$ cat config.mk
export PLATFORM = asap7
export DESIGN_NAME = command_decoder
export DESIGN_NICKNAME = d
export VERILOG_FILES = /design/src/rtl/puf_cmd_pkg.sv /design/src/rtl/rx_timeout_timer.sv /design/src/rtl/command_decoder.sv
export SDC_FILE = /design/constraint.sdc
export NUM_CORES = 1
export LEC_CHECK = 0
export ABC_AREA = 0
export BUFFER_PORTS_ARGS = -buffer_cell BUFx2_ASAP7_75t_R
export CAP_MARGIN = 20
export CORE_MARGIN = 1
export CORE_UTILIZATION = 39
export CORNER = BC
export CTS_BUF_LIST = BUFx8_ASAP7_75t_R
export CTS_CLUSTER_SIZE = 28
export DETAILED_ROUTE_END_ITERATION = 10
export PLACE_DENSITY = 0.57
export SLEW_MARGIN = 10
export SYNTH_ARGS = -nofsm -noshare
export SYNTH_HDL_FRONTEND = slang
export SYNTH_SLANG_ARGS = --single-unit
$ cat constraint.sdc
# times in ps, capacitances in fF
create_clock -name clk -period 762 [get_ports clk]
set_clock_uncertainty 20 [all_clocks]
set_input_delay 228.6 -clock clk [delete_from_list [all_inputs] [get_ports clk]]
set_output_delay 228.6 -clock clk [all_outputs]
set_load 10 [all_outputs]
$ cat src/rtl/puf_cmd_pkg.sv
// Shared opcode constants and decoder state encoding for the PUF command path.
package puf_cmd_pkg;

    localparam logic [7:0] OP_ID   = 8'hA5;
    localparam logic [7:0] OP_CHAL = 8'h5C;

    typedef enum logic {
        ST_IDLE    = 1'b0,
        ST_COLLECT = 1'b1
    } state_e;

endpackage : puf_cmd_pkg

$ cat src/rtl/rx_timeout_timer.sv
// Inter-byte watchdog: counts cycles while run is high, saturates at the limit,
// and flags expiry once TIMEOUT_CYCLES idle cycles have elapsed since the last clear.
module rx_timeout_timer #(
    parameter int unsigned TIMEOUT_CYCLES = 100000
) (
    input  logic clk,
    input  logic reset,
    input  logic clear,
    input  logic run,
    output logic expired
);

    localparam int unsigned CW = $clog2(TIMEOUT_CYCLES + 1);
    localparam logic [CW-1:0] LIMIT = CW'(TIMEOUT_CYCLES);

    logic [CW-1:0] cnt_q;
    logic [CW-1:0] cnt_d;

    always_comb begin
        cnt_d = cnt_q;
        if (clear) begin
            cnt_d = '0;
        end else if (run && (cnt_q != LIMIT)) begin
            cnt_d = cnt_q + CW'(1);
        end
    end

    always_ff @(posedge clk or negedge reset) begin
        if (!reset) begin
            cnt_q <= '0;
        end else begin
            cnt_q <= cnt_d;
        end
    end

    assign expired = (cnt_q == LIMIT);

endmodule : rx_timeout_timer

$ cat src/rtl/command_decoder.sv
// Parses UART bytes into ID requests and fixed-length challenge frames for the
// main state machine; all strobes are registered single-cycle pulses.
module command_decoder
    import puf_cmd_pkg::*;
#(
    parameter int unsigned CHALLENGE_BYTES = 8,
    parameter int unsigned TIMEOUT_CYCLES  = 100000
) (
    input  logic                         clk,
    input  logic                         reset,
    input  logic [7:0]                   rx_data,
    input  logic                         rx_valid,
    input  logic                         rx_error,
    input  logic                         rx_enable,
    output logic                         valid_data_in,
    output logic                         id_requested,
    output logic [8*CHALLENGE_BYTES-1:0] challenge,
    output logic                         cmd_error,
    output logic                         busy
);

    localparam int unsigned CHW = 8 * CHALLENGE_BYTES;
    localparam int unsigned BW  = $clog2(CHALLENGE_BYTES + 1);
    localparam logic [BW-1:0] LAST_IDX = BW'(CHALLENGE_BYTES - 1);

    state_e         state_q, state_d;
    logic [BW-1:0]  cnt_q, cnt_d;
    logic [CHW-1:0] stage_q, stage_d;
    logic [CHW-1:0] chal_q, chal_d;
    logic           vdi_q, vdi_d;
    logic           id_q, id_d;
    logic           err_q, err_d;

    logic accept;
    logic tmr_clear;
    logic tmr_run;
    logic tmr_expired;

    assign accept = rx_valid && rx_enable && !rx_error;

    // Timer only runs inside a frame; any accepted byte or error restarts it.
    assign tmr_run   = (state_q == ST_COLLECT);
    assign tmr_clear = (state_q != ST_COLLECT) || accept || rx_error;

    rx_timeout_timer #(
        .TIMEOUT_CYCLES(TIMEOUT_CYCLES)
    ) u_timer (
        .clk    (clk),
        .reset  (reset),
        .clear  (tmr_clear),
        .run    (tmr_run),
        .expired(tmr_expired)
    );

    always_comb begin
        state_d = state_q;
        cnt_d   = cnt_q;
        stage_d = stage_q;
        chal_d  = chal_q;
        vdi_d   = 1'b0;
        id_d    = 1'b0;
        err_d   = 1'b0;

        if (rx_error) begin
            state_d = ST_IDLE;
            cnt_d   = '0;
            err_d   = 1'b1;
        end else begin
            unique case (state_q)
                ST_IDLE: begin
                    if (accept) begin
                        if (rx_data == OP_ID) begin
                            vdi_d = 1'b1;
                            id_d  = 1'b1;
                        end else if (rx_data == OP_CHAL) begin
                            state_d = ST_COLLECT;
                            cnt_d   = '0;
                        end else begin
                            err_d = 1'b1;
                        end
                    end
                end
                ST_COLLECT: begin
                    if (accept) begin
                        // Earliest byte ends up in the MSBs after the final shift.
                        stage_d = (stage_q << 8) | CHW'(rx_data);
                        cnt_d   = cnt_q + BW'(1);
                        if (cnt_q == LAST_IDX) begin
                            chal_d  = stage_d;
                            vdi_d   = 1'b1;
                            state_d = ST_IDLE;
                            cnt_d   = '0;
                        end
                    end else if (tmr_expired) begin
                        err_d   = 1'b1;
                        state_d = ST_IDLE;
                        cnt_d   = '0;
                    end
                end
                default: begin
                    state_d = ST_IDLE;
                    cnt_d   = '0;
                end
            endcase
        end
    end

    always_ff @(posedge clk or negedge reset) begin
        if (!reset) begin
            state_q <= ST_IDLE;
            cnt_q   <= '0;
            stage_q <= '0;
            chal_q  <= '0;
            vdi_q   <= 1'b0;
            id_q    <= 1'b0;
            err_q   <= 1'b0;
        end else begin
            state_q <= state_d;
            cnt_q   <= cnt_d;
            stage_q <= stage_d;
            chal_q  <= chal_d;
            vdi_q   <= vdi_d;
            id_q    <= id_d;
            err_q   <= err_d;
        end
    end

    assign valid_data_in = vdi_q;
    assign id_requested  = id_q;
    assign cmd_error     = err_q;
    assign challenge     = chal_q;
    assign busy          = (state_q == ST_COLLECT);

endmodule : command_decoder

Yosys cells after proc, flatten, opt, wreduce, memory -nomap -nowiden --
Index checks and enable logic that the tools add are counted.
Operators by class: $add $sub $neg 2, equal/unequal tests 9, multiplexer cells 33, bitwise gates (word level) 3, reductions and logical operators 10
Operators with widths (number):
- 64-bit by 8-bit bitwise OR with 64-bit output | 1
- 17-bit two-way mux | 2
- 4-bit two-way mux | 7
- 1-bit two-way mux | 20
- 17-bit by 1-bit adder with 17-bit output (second input constant) | 1
- 17-bit == test (second input constant) | 1
- 17-bit != test (second input constant) | 1
- 8-bit by 7-bit == test with 1-bit output (second input constant) | 1
- 8-bit == test (second input constant) | 1
- 4-bit case mux with 2 select lines | 1
- 4-bit AND reduction | 2
- 3-bit != test (second input constant) | 2
- 1-bit case mux with 2 select lines | 3
- 4-bit by 1-bit adder with 4-bit output (second input constant) | 1
- 4-bit by 3-bit == test with 1-bit output (second input constant) | 1
- 4-bit by 2-bit != test with 1-bit output (second input constant) | 1
- 1-bit logical AND | 3
- 3-bit by 2-bit != test with 1-bit output (second input constant) | 1
- 3-bit AND reduction | 1
- 1-bit logical OR | 2
- 1-bit NOT | 2
- 2-bit nonzero test | 1
- 1-bit logical NOT | 1
Storage, ports and cells: bits in registers 145, input port bits 13, output and inout bits 68

Depth between registers and ports, before layout --
Gate-level depths: netlist of the first run.
depth after elaboration 6, mapped depth 7, gate-level depth less buffers 5

Cells and area by module --
Synthesis of the first run repeated with hierarchy kept, for this count alone.
Unflattened totals: cell total of the unflattened synthesis 596, area, all modules 95.791 µm²
By module, submodules not included:
- command_decoder | times used 1, cells an instance 510, area an instance 82.698 µm², sequential area each 48.522 µm²
- rx_timeout_timer | times used 1, cells an instance 86, area an instance 13.093 µm², sequential area each 6.444 µm²

Worst setup path before layout of the first run --
Ideal clock, no wire load.
path kind in2reg, from input rx_valid, to register chal_q[16], in the netlist challenge[16], library setup time 14.8 ps, arrival 376.3 ps, path slack 351.0 ps, stages 7, cell sequence AND2x2 AND2x2 AND3x1 BUFx2 BUFx2 NAND2x1 OA21x2
Between the ends: cells in the longest elaborated chain, start to end 3
Ends and longest elaborated chain:
- from (decl) | RTL line command_decoder.sv:12 | input logic rx_valid,
- 1-bit logical AND (2 in series) | RTL line command_decoder.sv:39 | assign accept = rx_valid && rx_enable && !rx_error;
- 4-bit AND reduction (no line)
- to (signal assigned) | RTL line command_decoder.sv:121 | chal_q <= chal_d;
- to (decl) | RTL line command_decoder.sv:29 | logic [CHW-1:0] chal_q, chal_d;
No other way between the ends. A chain may end at the register's enable or synchronous reset.

Worst setup path in the final report of the first run --
from input rx_valid, to register chal_q[49], in the netlist challenge[49]
Same word-level chain as after synthesis.

==> results of run 1 <==
-- metal layers --
| metal | vias up | wire length, um |
|---|---|---|
| M4 | 62 | 134 |
| M5 | 0 | 45 |
| M6 | 0 | 0 |
| M7 | - | 0 |
| M2 | 3410 | 710 |
| M1 | 2203 | - |
| M3 | 285 | 850 |
-- sequential cells by signal, summed over array words and instances (netlist names) --
name and flops:
cmd_error 1, id_requested 1, challenge 64, stage_q 56
cnt_q 4, busy 1, u_timer.cnt_q 17, valid_data_in 1
-- logic make-up (layout without fill, tap and decap cells) --
family	Yosys count	count (layout)
AO/OA/AOI/OAI	134	134
XOR/XNOR	3	3
buffers and inverters	112	197
flip-flops	145	145
other	1	145
AND/OR/NAND/NOR	194	194
-- cells in the final DEF (no fill, tap or decap), types with 3 or more instances in the layout --
cell type / count
TIEHIx1_ASAP7_75t_R: 145
BUFx2_ASAP7_75t_R: 79
OR2x2_ASAP7_75t_R: 3
NOR2x1_ASAP7_75t_R: 13
AO21x1_ASAP7_75t_R: 18
OR3x1_ASAP7_75t_R: 3
OR4x1_ASAP7_75t_R: 7
AND4x1_ASAP7_75t_R: 4
INVx2_ASAP7_75t_R: 6
BUFx3_ASAP7_75t_R: 3
BUFx8_ASAP7_75t_R: 19
OAI21x1_ASAP7_75t_R: 3
DFFASRHQNx1_ASAP7_75t_R: 145
AOI21x1_ASAP7_75t_R: 48
AND2x2_ASAP7_75t_R: 13
XOR2x2_ASAP7_75t_R: 3
OR3x4_ASAP7_75t_R: 3
OA21x2_ASAP7_75t_R: 59
INVx1_ASAP7_75t_R: 86
OR2x4_ASAP7_75t_R: 4
NAND2x1_ASAP7_75t_R: 72
AND3x1_ASAP7_75t_R: 65
-- layout make-up --
class / instances / area [sq um] / area share [%]
clock buffer: 19 / 3.32 / 2.98
clock inverter: 11 / 0.612 / 0.550
tie: 145 / 6.34 / 5.69
multi-input combinational: 331 / 32.7 / 29.3
tap: 112 / 3.27 / 2.93
inverter: 82 / 3.59 / 3.22
sequential: 145 / 55.0 / 49.3
timing repair buffer: 85 / 6.63 / 5.95
-- worst paths after layout --
kind	endpoint	slack (ps)	depth (start not counted)
setup / recovery	challenge[49]	182	7
hold / removal	stage_q[50]	21	1
setup reg to reg	challenge[49]	340	7
hold reg to reg	stage_q[50]	21	1
max in group asynchronous	challenge[27]	472	2
min in group asynchronous	stage_q[51]	166	1
-- synthesized netlist by cell type --
| cell | instances |
|---|---|
| NAND2x1_ASAP7_75t_R | 73 |
| OAI21x1_ASAP7_75t_R | 3 |
| OR2x2_ASAP7_75t_R | 3 |
| NOR2x1_ASAP7_75t_R | 13 |
| AOI21x1_ASAP7_75t_R | 48 |
| AND3x1_ASAP7_75t_R | 66 |
| INVx1_ASAP7_75t_R | 82 |
| XOR2x2_ASAP7_75t_R | 3 |
| OR5x1_ASAP7_75t_R | 1 |
| AO33x2_ASAP7_75t_R | 1 |
| AND2x2_ASAP7_75t_R | 13 |
| OR3x4_ASAP7_75t_R | 3 |
| AO32x1_ASAP7_75t_R | 1 |
| OR2x4_ASAP7_75t_R | 4 |
| TIEHIx1_ASAP7_75t_R | 1 |
| DFFASRHQNx1_ASAP7_75t_R | 145 |
| AND4x1_ASAP7_75t_R | 4 |
| OA21x2_ASAP7_75t_R | 59 |
| AND2x4_ASAP7_75t_R | 1 |
| AOI211x1_ASAP7_75t_R | 1 |
| BUFx2_ASAP7_75t_R | 30 |
| OA22x2_ASAP7_75t_R | 1 |
| AOI221x1_ASAP7_75t_R | 1 |
| AO21x1_ASAP7_75t_R | 18 |
| OR4x2_ASAP7_75t_R | 1 |
| OR3x1_ASAP7_75t_R | 3 |
| OR5x2_ASAP7_75t_R | 2 |
| OR4x1_ASAP7_75t_R | 7 |
| OA211x2_ASAP7_75t_R | 1 |
-- through the flow --
step	setup WS (ps)	hold slack [ps]	std cells	power (mW)
2_1_floorplan	351	19.6	733	0.208
3_3_place_gp	202	21.1	899	0.217
3_5_place_dp	205	21.4	899	0.217
4_1_cts	247	21.7	929	0.434
5_1_grt	183	22.5	930	0.445
6_report	182	21.5	930	0.431
-- report_power, final --
part | switching, mW | internal, mW
logic | 0.0174 | 0.00386
registers | 0.000935 | 0.191
clock network | 0.101 | 0.116
total | 0.119 | 0.311
==> summary.md, run 1 <==
By area the synthesized netlist is led by DFFASRHQNx1_ASAP7_75t_R, NAND2x1_ASAP7_75t_R, OA21x2_ASAP7_75t_R, AND3x1_ASAP7_75t_R, AOI21x1_ASAP7_75t_R. For the effective utilization at floorplan, the log shows 40.1%. In this run, CTS created clock tree buffers numbering 17. Tracing the worst setup path back leads to its startpoint at rx_valid. In this run the most critical hold path is launched from stage_q[50].

The instance area after placement was 107 sq um. The kind of cell with the highest combined delay along the critical path is simple AND/OR/NAND/NOR gates. Counting along the longest clock path gives a buffer depth of 2. The design area is 111 sq um. The number of clock sinks seen by CTS was 145; the synthesis-to-layout area growth was 19.4%. Together, buffers and inverters on the worst path number 2.

In this run the post-CTS setup repair buffer count came out at 0. The routed layout has 5,960 vias. The routed wirelength normalized by instance count is 1.87 um.

The number of global-route vias before repair is 5,578. TritonCTS built the clock tree. STA classifies the critical path startpoint as a primary input. At the worst endpoint, the arrival time is 592 ps. Across the run, the number of max-cap violations was 0.

The routed design could run at a clock period as short as 580 ps. The final critical path takes up 76.1% of the cycle. The sequential area share after synthesis is 58.9%, and the total of buffers placed on input and output ports is 80. Across every metal layer, demand over resource in global routing totals 7.19%. The most used cell along the critical path is AND2x2_ASAP7_75t_R.

The tools report the max-slew headroom at the worst pin as 13.3%. The ratio of cells with drive above 1 in the final layout works out to 25.1%. Summing the areas of all compound-gate instances in the mapped netlist gives 15.5% of the synthesized area.

After Yosys synthesis, full adders, half adders and majority gates account for 0% of the synthesized area. The final number of setup-violating endpoints came out at 0. In this run, synthesis produced a sequential element count of 145. Number of antenna diodes: 0.

The tools report the fmax as 1720 MHz. Setup repair after global routing left no endpoint under its margin. The x dimension of the die is 17.5 um, and the post-CTS resize count is 0. In the final timing run, aggregate negative setup slack is 0 ps. In this run the mean area of a mapped cell was 0.158 sq um. The flow ran to the end, and the final reports show no timing, DRC or antenna violations. The count of H-tree levels built during CTS is 4, and the number of placement rows is 56. The leakage power is 58.0 nW, and the mapped cell area is 93.3 sq um. The maximum fanout encountered on the critical timing path was 86; the die span in y was 17.5 um. The number of slew-limit violations in the final report was 0; the half-perimeter wire length of the detailed placement result was 1190 um.

The highest cell delay on the worst timing path was 59 ps. For this design, the slowest cell found on the critical path is AND2x2_ASAP7_75t_R. The share of synthesized area in the top cell type comes to 58.9%. Count of yosys warnings during synthesis: 1. After detailed routing, the number of remaining DRC violations is 0. The M3 usage was 13.6%; the number of top-level pins was 81. The core area is 233 sq um. The count of unique library cells instantiated by Yosys was 29; the total congestion overflow was 0. The run gives 17.5% as the M2 usage. The tools report the cell at the root of the clock tree as BUFx8_ASAP7_75t_R.

The cell type contributing the most total cell area after synthesis was DFFASRHQNx1_ASAP7_75t_R. The simple logic cell fraction of the synthesized area works out to 18.8%. For the final number of hold-violating endpoints, the log shows 0. After filler insertion, the fill cell instance count of the layout stands at 1,207.

The synthesized netlist devotes 0.516% of its cell area to XOR and XNOR gates. The gate count of the mapped netlist was 589; the detailed-routing iteration count for the pre-antenna-repair pass was 4. For this run, the share of the core covered by cells in the final layout is 47.9%. Summed over all layers, the routed wires come to 1740 um.

M2 is the most crowded layer. Slew at the pin with the worst max-slew slack: 277 ps. In the final design database the tool counted 820 nets. The floorplan step defined a die boundary enclosing 305 sq um.

The cts-stage hold buffer count was 0. Entering global routing, the biggest net connects 87 pins. Walking the worst path, the cells encountered are BUFx2 -> AND2x2 -> AND2x2 -> AND3x4 -> BUFx6f -> NAND2x1 -> OA21x2. The startpoint identified for the worst register-to-register timing path is busy.

For this design the ratio of total power to cell area is 3870 mW/mm^2. The vias per cell is 6.41, and the worst IR drop on VDD is 1.30 mV. The worst endpoint required time came out at 774 ps. The first global-routing pass estimated 2840 um of wire.

The register clock-pin slew on the reported worst setup and hold paths works out to 12 ps. The class of the most critical setup path is primary input to flop. For the global routing usage on M4, the log shows 2.36%.

The later pin in the worst-skew pair is clocked with a latency of 48 ps. In this run the worst hold path is classified as flop to flop. In this run the remaining antenna-violating nets after routing total 0. The last weighted congestion value of the routability-driven placer was 0.554. Endpoint type of the worst setup path: a flop. Initial DRC count: 146. By area, the combinational part of the netlist is dominated by simple AND/OR/NAND/NOR gates.
No activity file was read; power rests on OpenSTA's default activity.
==> inputs of run 2 (changes only) <==
--- a/config.mk
+++ b/config.mk
@@ -14,7 +14,7 @@
 export CTS_BUF_LIST = BUFx8_ASAP7_75t_R
 export CTS_CLUSTER_SIZE = 28
 export DETAILED_ROUTE_END_ITERATION = 10
-export PLACE_DENSITY = 0.57
+export PLACE_DENSITY = 0.59
 export SLEW_MARGIN = 10
 export SYNTH_ARGS = -nofsm -noshare
 export SYNTH_HDL_FRONTEND = slang
==> constraint.sdc (replaced) <==
# times in ps, capacitances in fF
create_clock -name clk -period 485 [get_ports clk]
set_clock_uncertainty 20 [all_clocks]
set_input_delay 145.5 -clock clk [delete_from_list [all_inputs] [get_ports clk]]
set_output_delay 145.5 -clock clk [all_outputs]
set_load 10 [all_outputs]
==> run 2 against run 1 <==
Power increased by 62%; hold slack about the same; critical path depth unchanged; global-route usage about the same; combinational power increased by 54%; utilization increased by 0.23 points; count of clock-buffer cells in the layout increased by 1; non-clock buffer count increased by 5; final cell count increased by 0.65%; via count decreased by 1.2%; clock power increased by 68%; critical path type unchanged; critical endpoint is now challenge[21]; largest power group unchanged; highest routed layer unchanged.
==> summary.md, run 2 (synthesis gave the netlist of run 1 again) <==
The cell at the root of the clock tree was BUFx8_ASAP7_75t_R. The share of total power in the clock network came out at 52.1% (+1.7 points). The number of placement rows is 56 (unchanged), and the initial DRC count is 156 (+6.8%). The die area was 305 sq um (unchanged); the last weighted congestion value of the routability-driven placer was 0.533 (-3.9%). The aggregate negative setup slack is 0 ps (unchanged), and the detailed-routing iteration count for the pre-antenna-repair pass is 4 (unchanged).

The part of the power in registers is 43.2% (-1.5 points), and the register clock-pin slew on the reported worst setup and hold paths is 12 ps (about the same). Final number of setup-violating endpoints: 0 (unchanged). The run gives 0 (unchanged) as the setup fix buffers added after clock tree synthesis.

The logs give 410 ps (-181 ps) for the data arrival time of the critical path and 496 ps (-277 ps) for the worst endpoint required time. For this run, the top clock speed supported by timing is 2510 MHz. The final routed wirelength across all metal layers is 1740 um (+0.23%), and the worst IR drop on VDD is 2.17 mV (+67%). The number of slew-limit violations in the final report came out at 0 (unchanged). The run gives 0 (unchanged) as the final number of hold-violating endpoints.

The internal power was 0.501 mW (+61%); the total of buffers placed on input and output ports was 80 (unchanged). The utilization after layout was 48.1% (+0.23 points); the largest net degree at the start of global routing was 77 (-11%). The cts-stage hold buffer count is 0 (unchanged), and the count of H-tree levels built during CTS is 4 (unchanged). The worst hold slack across all endpoints was 21.5 ps (+0.0305 ps); the slew at the pin with the worst max-slew slack was 244 ps (-32.9 ps). From synthesis to final layout, the design area changed by 20.0%.

The count of max-cap constraint violations was 0 (unchanged); the first-pass GRT wire length was 2830 um (-0.28%). Overall fraction of global-route tracks in use: 7.14% (-0.045 points). TritonCTS built the clock tree.

The leakage power was 58.6 nW (+1.0%); the flip-flop count of the largest register after layout was 64 (unchanged). Share of total power consumed by net switching: 28.2% (+0.58 points). The minimum clock period works out to 399 ps.

The tools report the number of buffers created by CTS as 17 (unchanged). The post-layout net count was 825 (+0.61%); the via count was 5,886 (-1.2%). The vias per cell came out at 6.29 (-1.9%). The worst setup path is of the primary input to flop kind. Share of the clock period used by the worst path: 82.2%. The ratio of cells with drive above 1 in the final layout was 25.8% (+0.79 points); the maximum fanout encountered on the critical timing path was 76 (-12%).

The number of antenna diodes is 0 (unchanged), and the number of global-route vias before repair is 5,606 (+0.50%). The flow ran to the end, and the final reports show no timing, DRC or antenna violations. The x dimension of the die is 17.5 um (unchanged), and the routed wirelength normalized by instance count is 1.86 um (-0.41%). The total net switching power is 0.197 mW (+66%), and the max-slew headroom at the worst pin is 23.6% (+10 points).

For the effective utilization at floorplan, the log shows 40.1% (unchanged). The library cells used most frequently in the layout, excluding fill and tap cells, are DFFASRHQNx1_ASAP7_75t_R, TIEHIx1_ASAP7_75t_R, INVx1_ASAP7_75t_R, BUFx2_ASAP7_75t_R, NAND2x1_ASAP7_75t_R. The launching element type of the critical path was a primary input. The combinational group share of total power is 4.7% (-0.2 points), and the core area is 233 sq um (unchanged).

The tools report the remaining design rule violation count as 0 (unchanged). The die span in y came out at 17.5 um (unchanged). The run gives 145 (unchanged) as the number of clock sinks seen by CTS. The path class of the tightest hold or removal check is flop to flop. For the post-CTS resize count, the log shows 0 (unchanged). The power density relative to cell area is 6240 mW/mm^2 (+61%), and the count of nets left with antenna violations after detail routing is 0 (unchanged).

The run gives 2 (unchanged) as the maximum clock insertion buffer count. For the number of top-level pins, the log shows 81 (unchanged). The latest clock arrival within the worst-skew pair came out at 47 ps (about the same). Setup repair after global routing left no endpoint under its margin. The endpoint type of the worst setup path is a flop. The total congestion overflow is 0 (unchanged). For the half-perimeter wire length of the detailed placement result, the log shows 1200 um (+0.49%).
run 2: layout make-up:
class	instances	area [sq um]
Sequential cell	145	55.0
Tie cell	145	6.34
Clock inverter	11	0.773
Fill cell	1226	121
Clock buffer	20	3.50
Timing Repair Buffer	90	6.84
Tap cell	112	3.27
Inverter	82	3.59
Multi-Input combinational cell	331	32.7
run 2: through the flow:
step	total power, mW	cells	setup slack (ps)	area, sq um
2_1_floorplan	0.327	733	157	99.6
3_3_place_gp	0.342	905	100	108
3_5_place_dp	0.342	905	99.4	108
4_1_cts	0.704	936	153	112
5_1_grt	0.721	936	92.0	112
6_report	0.699	936	86.2	112
run 2: power by group through the flow:
stage / logic, mW / clock network [mW] / registers [mW]
2_1_floorplan: 0.0186 / 0 / 0.309
3_3_place_gp: 0.0323 / 0 / 0.309
3_5_place_dp: 0.0326 / 0 / 0.309
4_1_cts: 0.0326 / 0.369 / 0.302
5_1_grt: 0.0353 / 0.383 / 0.302
6_report: 0.0327 / 0.364 / 0.302
run 2: path summary, 6_finish.rpt:
check / start / end / slack, ps / cells after the start
max reg2reg: busy / challenge[21] / 140 / 6
max in group asynchronous: reset / stage_q[35] / 264 / 2
min: stage_q[55] / stage_q[55] / 21 / 1
max: rx_error / challenge[21] / 86 / 7
min in group asynchronous: reset / challenge[1] / 85 / 1
min reg2reg: stage_q[55] / stage_q[55] / 21 / 1
run 2: per-layer routing:
| metal | routed length [um] | part of all wire, % | global-route usage [%] |
|---|---|---|---|
| M2 | 708 | 41 | 16.7 |
| M3 | 868 | 50 | 14.2 |
| M4 | 122 | 7.0 | 2.16 |
| M5 | 44 | 2.5 | 2.05 |
| M6 | 0 | 0 | 0 |
| M7 | 0 | 0 | 0 |
run 2: critical path, cell delays in order:
cell and delay, ps:
BUFx2_ASAP7_75t_R 15, NOR2x1_ASAP7_75t_R 10, AND2x2_ASAP7_75t_R 36, AND3x4_ASAP7_75t_R 45
BUFx3_ASAP7_75t_R 54, NAND2x1_ASAP7_75t_R 12, OA21x2_ASAP7_75t_R 17
==> inputs of run 3 (changes only) <==
--- a/config.mk
+++ b/config.mk
@@ -14,7 +14,7 @@
 export CTS_BUF_LIST = BUFx8_ASAP7_75t_R
 export CTS_CLUSTER_SIZE = 28
 export DETAILED_ROUTE_END_ITERATION = 10
-export PLACE_DENSITY = 0.59
+export PLACE_DENSITY = 0.57
 export SLEW_MARGIN = 10
 export SYNTH_ARGS = -nofsm -noshare
 export SYNTH_HDL_FRONTEND = slang
==> constraint.sdc (replaced) <==
# times in ps, capacitances in fF
create_clock -name clk -period 390 [get_ports clk]
set_clock_uncertainty 20 [all_clocks]
set_input_delay 117 -clock clk [delete_from_list [all_inputs] [get_ports clk]]
set_output_delay 117 -clock clk [all_outputs]
set_load 10 [all_outputs]
==> run 3 against run 2 <==
Routed wire length grew 0.46%; highest routed layer unchanged; critical path depth fell by 5; setup slack better by 15 ps; clock power grew 26%; sequential power rose by 24%; global-route usage grew 0.11 points; sequential share of layout area decreased by 0.15 points; via count grew 1.2%.
==> summary.md, run 3 (synthesis gave the netlist of run 1 again) <==
The detailed-routing iteration count for the pre-antenna-repair pass is 4 (unchanged). For the max-slew headroom at the worst pin, the log shows 60.8% (+37 points). TritonCTS built the clock tree.

Counting I/O delays and the setup requirement, the final critical path takes 289 ps. The number of placement rows is 56 (unchanged), and the vias per cell is 6.35 (+0.99%). Routed wirelength normalized by instance count: 1.87 um (+0.24%). The worst IR drop on VDD was 2.95 mV (+36%).

The final number of setup-violating endpoints is 0 (unchanged). The maximum clock insertion buffer count is 2 (unchanged), and the first-pass GRT wire length is 2870 um (+1.4%). The remaining design rule violation count was 0 (unchanged); the final number of hold-violating endpoints was 0 (unchanged). The worst hold path belongs to the class flop to flop.

The flip-flop count of the largest register after layout was 64 (unchanged); the data arrival time of the critical path was 152 ps (-258 ps). The via count came out at 5,957 (+1.2%). Register clock-pin slew on the reported worst setup and hold paths: 13 ps (about the same). The number of top-level pins was 81 (unchanged); the synthesis-to-layout area growth was 20.4%. The path depth of the worst reg2reg path works out to 5 (-1). For the leakage power, the log shows 59.1 nW (+0.84%). The logs give 0 (unchanged) for the post-CTS resize count and 0 (unchanged) for the number of slew-limit violations in the final report. The x dimension of the die works out to 17.5 um (unchanged). Setup repair after global routing left no endpoint under its margin.

The logs give 0 (unchanged) for the count of max-cap constraint violations and 0 (unchanged) for the cts-stage hold buffer count. The tree is rooted in a BUFx8_ASAP7_75t_R. The count of nets left with antenna violations after detail routing came out at 0 (unchanged). The start point of the critical path is busy.

The number of antenna diodes is 0 (unchanged), and the aggregate negative setup slack is 0 ps (unchanged). The post-layout net count came out at 826 (+0.12%). The destination of the critical timing path is busy.

The die span in y was 17.5 um (unchanged). The count of H-tree levels built during CTS is 4 (unchanged), and the share of the clock period used by the worst path is 74.1%. The reg-to-reg startpoint was u_timer.cnt_q[0]. The slew at the pin with the worst max-slew slack came out at 126 ps (-119 ps). The worst register-to-register path ends at u_timer.cnt_q[16].

Leaving out fill and tap cells, the most frequent cells in the layout are DFFASRHQNx1_ASAP7_75t_R, TIEHIx1_ASAP7_75t_R, INVx1_ASAP7_75t_R, BUFx2_ASAP7_75t_R, NAND2x1_ASAP7_75t_R. The tools report the setup fix buffers added after clock tree synthesis as 0 (unchanged). The logs give 135 (-13%) for the initial DRC count and 69 (-10%) for the largest net degree at the start of global routing. The final routed wirelength across all metal layers was 1750 um (+0.46%); the overall fraction of global-route tracks in use was 7.25% (+0.11 points). The run gives 253 ps (-243 ps) as the worst endpoint required time. The tools report the number of fill cells as 1,197 (-2.4%).

By startpoint and endpoint, the worst setup path is classified as flop to output port. The tools report the setup slack on the worst flop-to-flop path as 122 ps (-18 ps). The maximum fanout encountered on the critical timing path is 5 (-93%), and the total congestion overflow is 0 (unchanged).

The logs give 1220 um (+1.3%) for the half-perimeter wire length of the detailed placement result and 17 (unchanged) for the number of buffers created by CTS. STA classifies the critical path startpoint as a flop. The worst hold slack across all endpoints is 21.3 ps (-0.151 ps), and the ratio of cells with drive above 1 in the final layout is 26.3% (+0.42 points). The power density relative to cell area is 7790 mW/mm^2 (+25%), and the number of global-route vias before repair is 5,626 (+0.36%). The total of buffers placed on input and output ports came out at 80 (unchanged). The last weighted congestion value of the routability-driven placer came out at 0.545 (+2.3%). For the latest clock arrival within the worst-skew pair, the log shows 49 ps (+2 ps). The run finished with clean final reports. The core area is 233 sq um (unchanged), and the die area is 305 sq um (unchanged).

The number of clock sinks seen by CTS is 145 (unchanged). The effective utilization at floorplan is 40.1% (unchanged). Based on the critical path, the design can be clocked at up to 3460 MHz. STA classifies the critical path endpoint as an output port.
[run 3: layer usage]
metal  wire [um]  part of all wire (%)  vias to the layer above  track usage (%)
M1             -                     -                     2217                -
M2           691                    39                     3385             17.5
M3           871                    50                      296             14.0
M4           144                   8.2                       59             2.43
M5            45                   2.6                        0             1.90
M6             0                     0                        0                0
M7             0                     0                        -                0
[run 3: worst max-delay path, cell delays in order (launching register included)]
cell                     delay [ps]
DFFASRHQNx1_ASAP7_75t_R          55
INVx1_ASAP7_75t_R                18
BUFx2_ASAP7_75t_R                29
[run 3: stage by stage]
stage	instance area [sq um]	util, %	power, mW	setup WS (ps)	std cells
2_1_floorplan	99.6	-	0.407	90.6	733
5_1_grt	112	48.3	0.901	95.6	938
6_report	112	48.3	0.875	101	938
3_5_place_dp	108	46.4	0.425	65.9	906
3_3_place_gp	108	46.4	0.425	68.4	906
4_1_cts	112	48.3	0.882	101	938
[run 3: final cells by class]
cell class	instances	area, sq um	area share (%)
Clock buffer	19	3.32	2.96
Clock inverter	13	1.04	0.922
Inverter	82	3.59	3.19
Multi-Input combinational cell	331	32.7	29.1
Sequential cell	145	55.0	48.9
Tap cell	112	3.27	2.91
Tie cell	145	6.34	5.65
Timing Repair Buffer	91	7.10	6.32
[run 3: power by group]
part	internal, mW	switching, mW	total (mW)
sequential	0.374	0.00179	0.375
combinational	0.00686	0.0340	0.0409
clock	0.236	0.222	0.458
[run 3: how the worst min path moves through the flow]
stage / slack, ps / to / from / cells past startpoint
global route: 23 / stage_q[50] / stage_q[50] / 1
finish: 21 / stage_q[52] / stage_q[52] / 1
CTS: 22 / stage_q[50] / stage_q[50] / 1
detailed placement: 21 / stage_q[50] / stage_q[50] / 1
floorplan: 20 / stage_q[48] / stage_q[48] / 1
global placement: 21 / stage_q[54] / stage_q[54] / 1
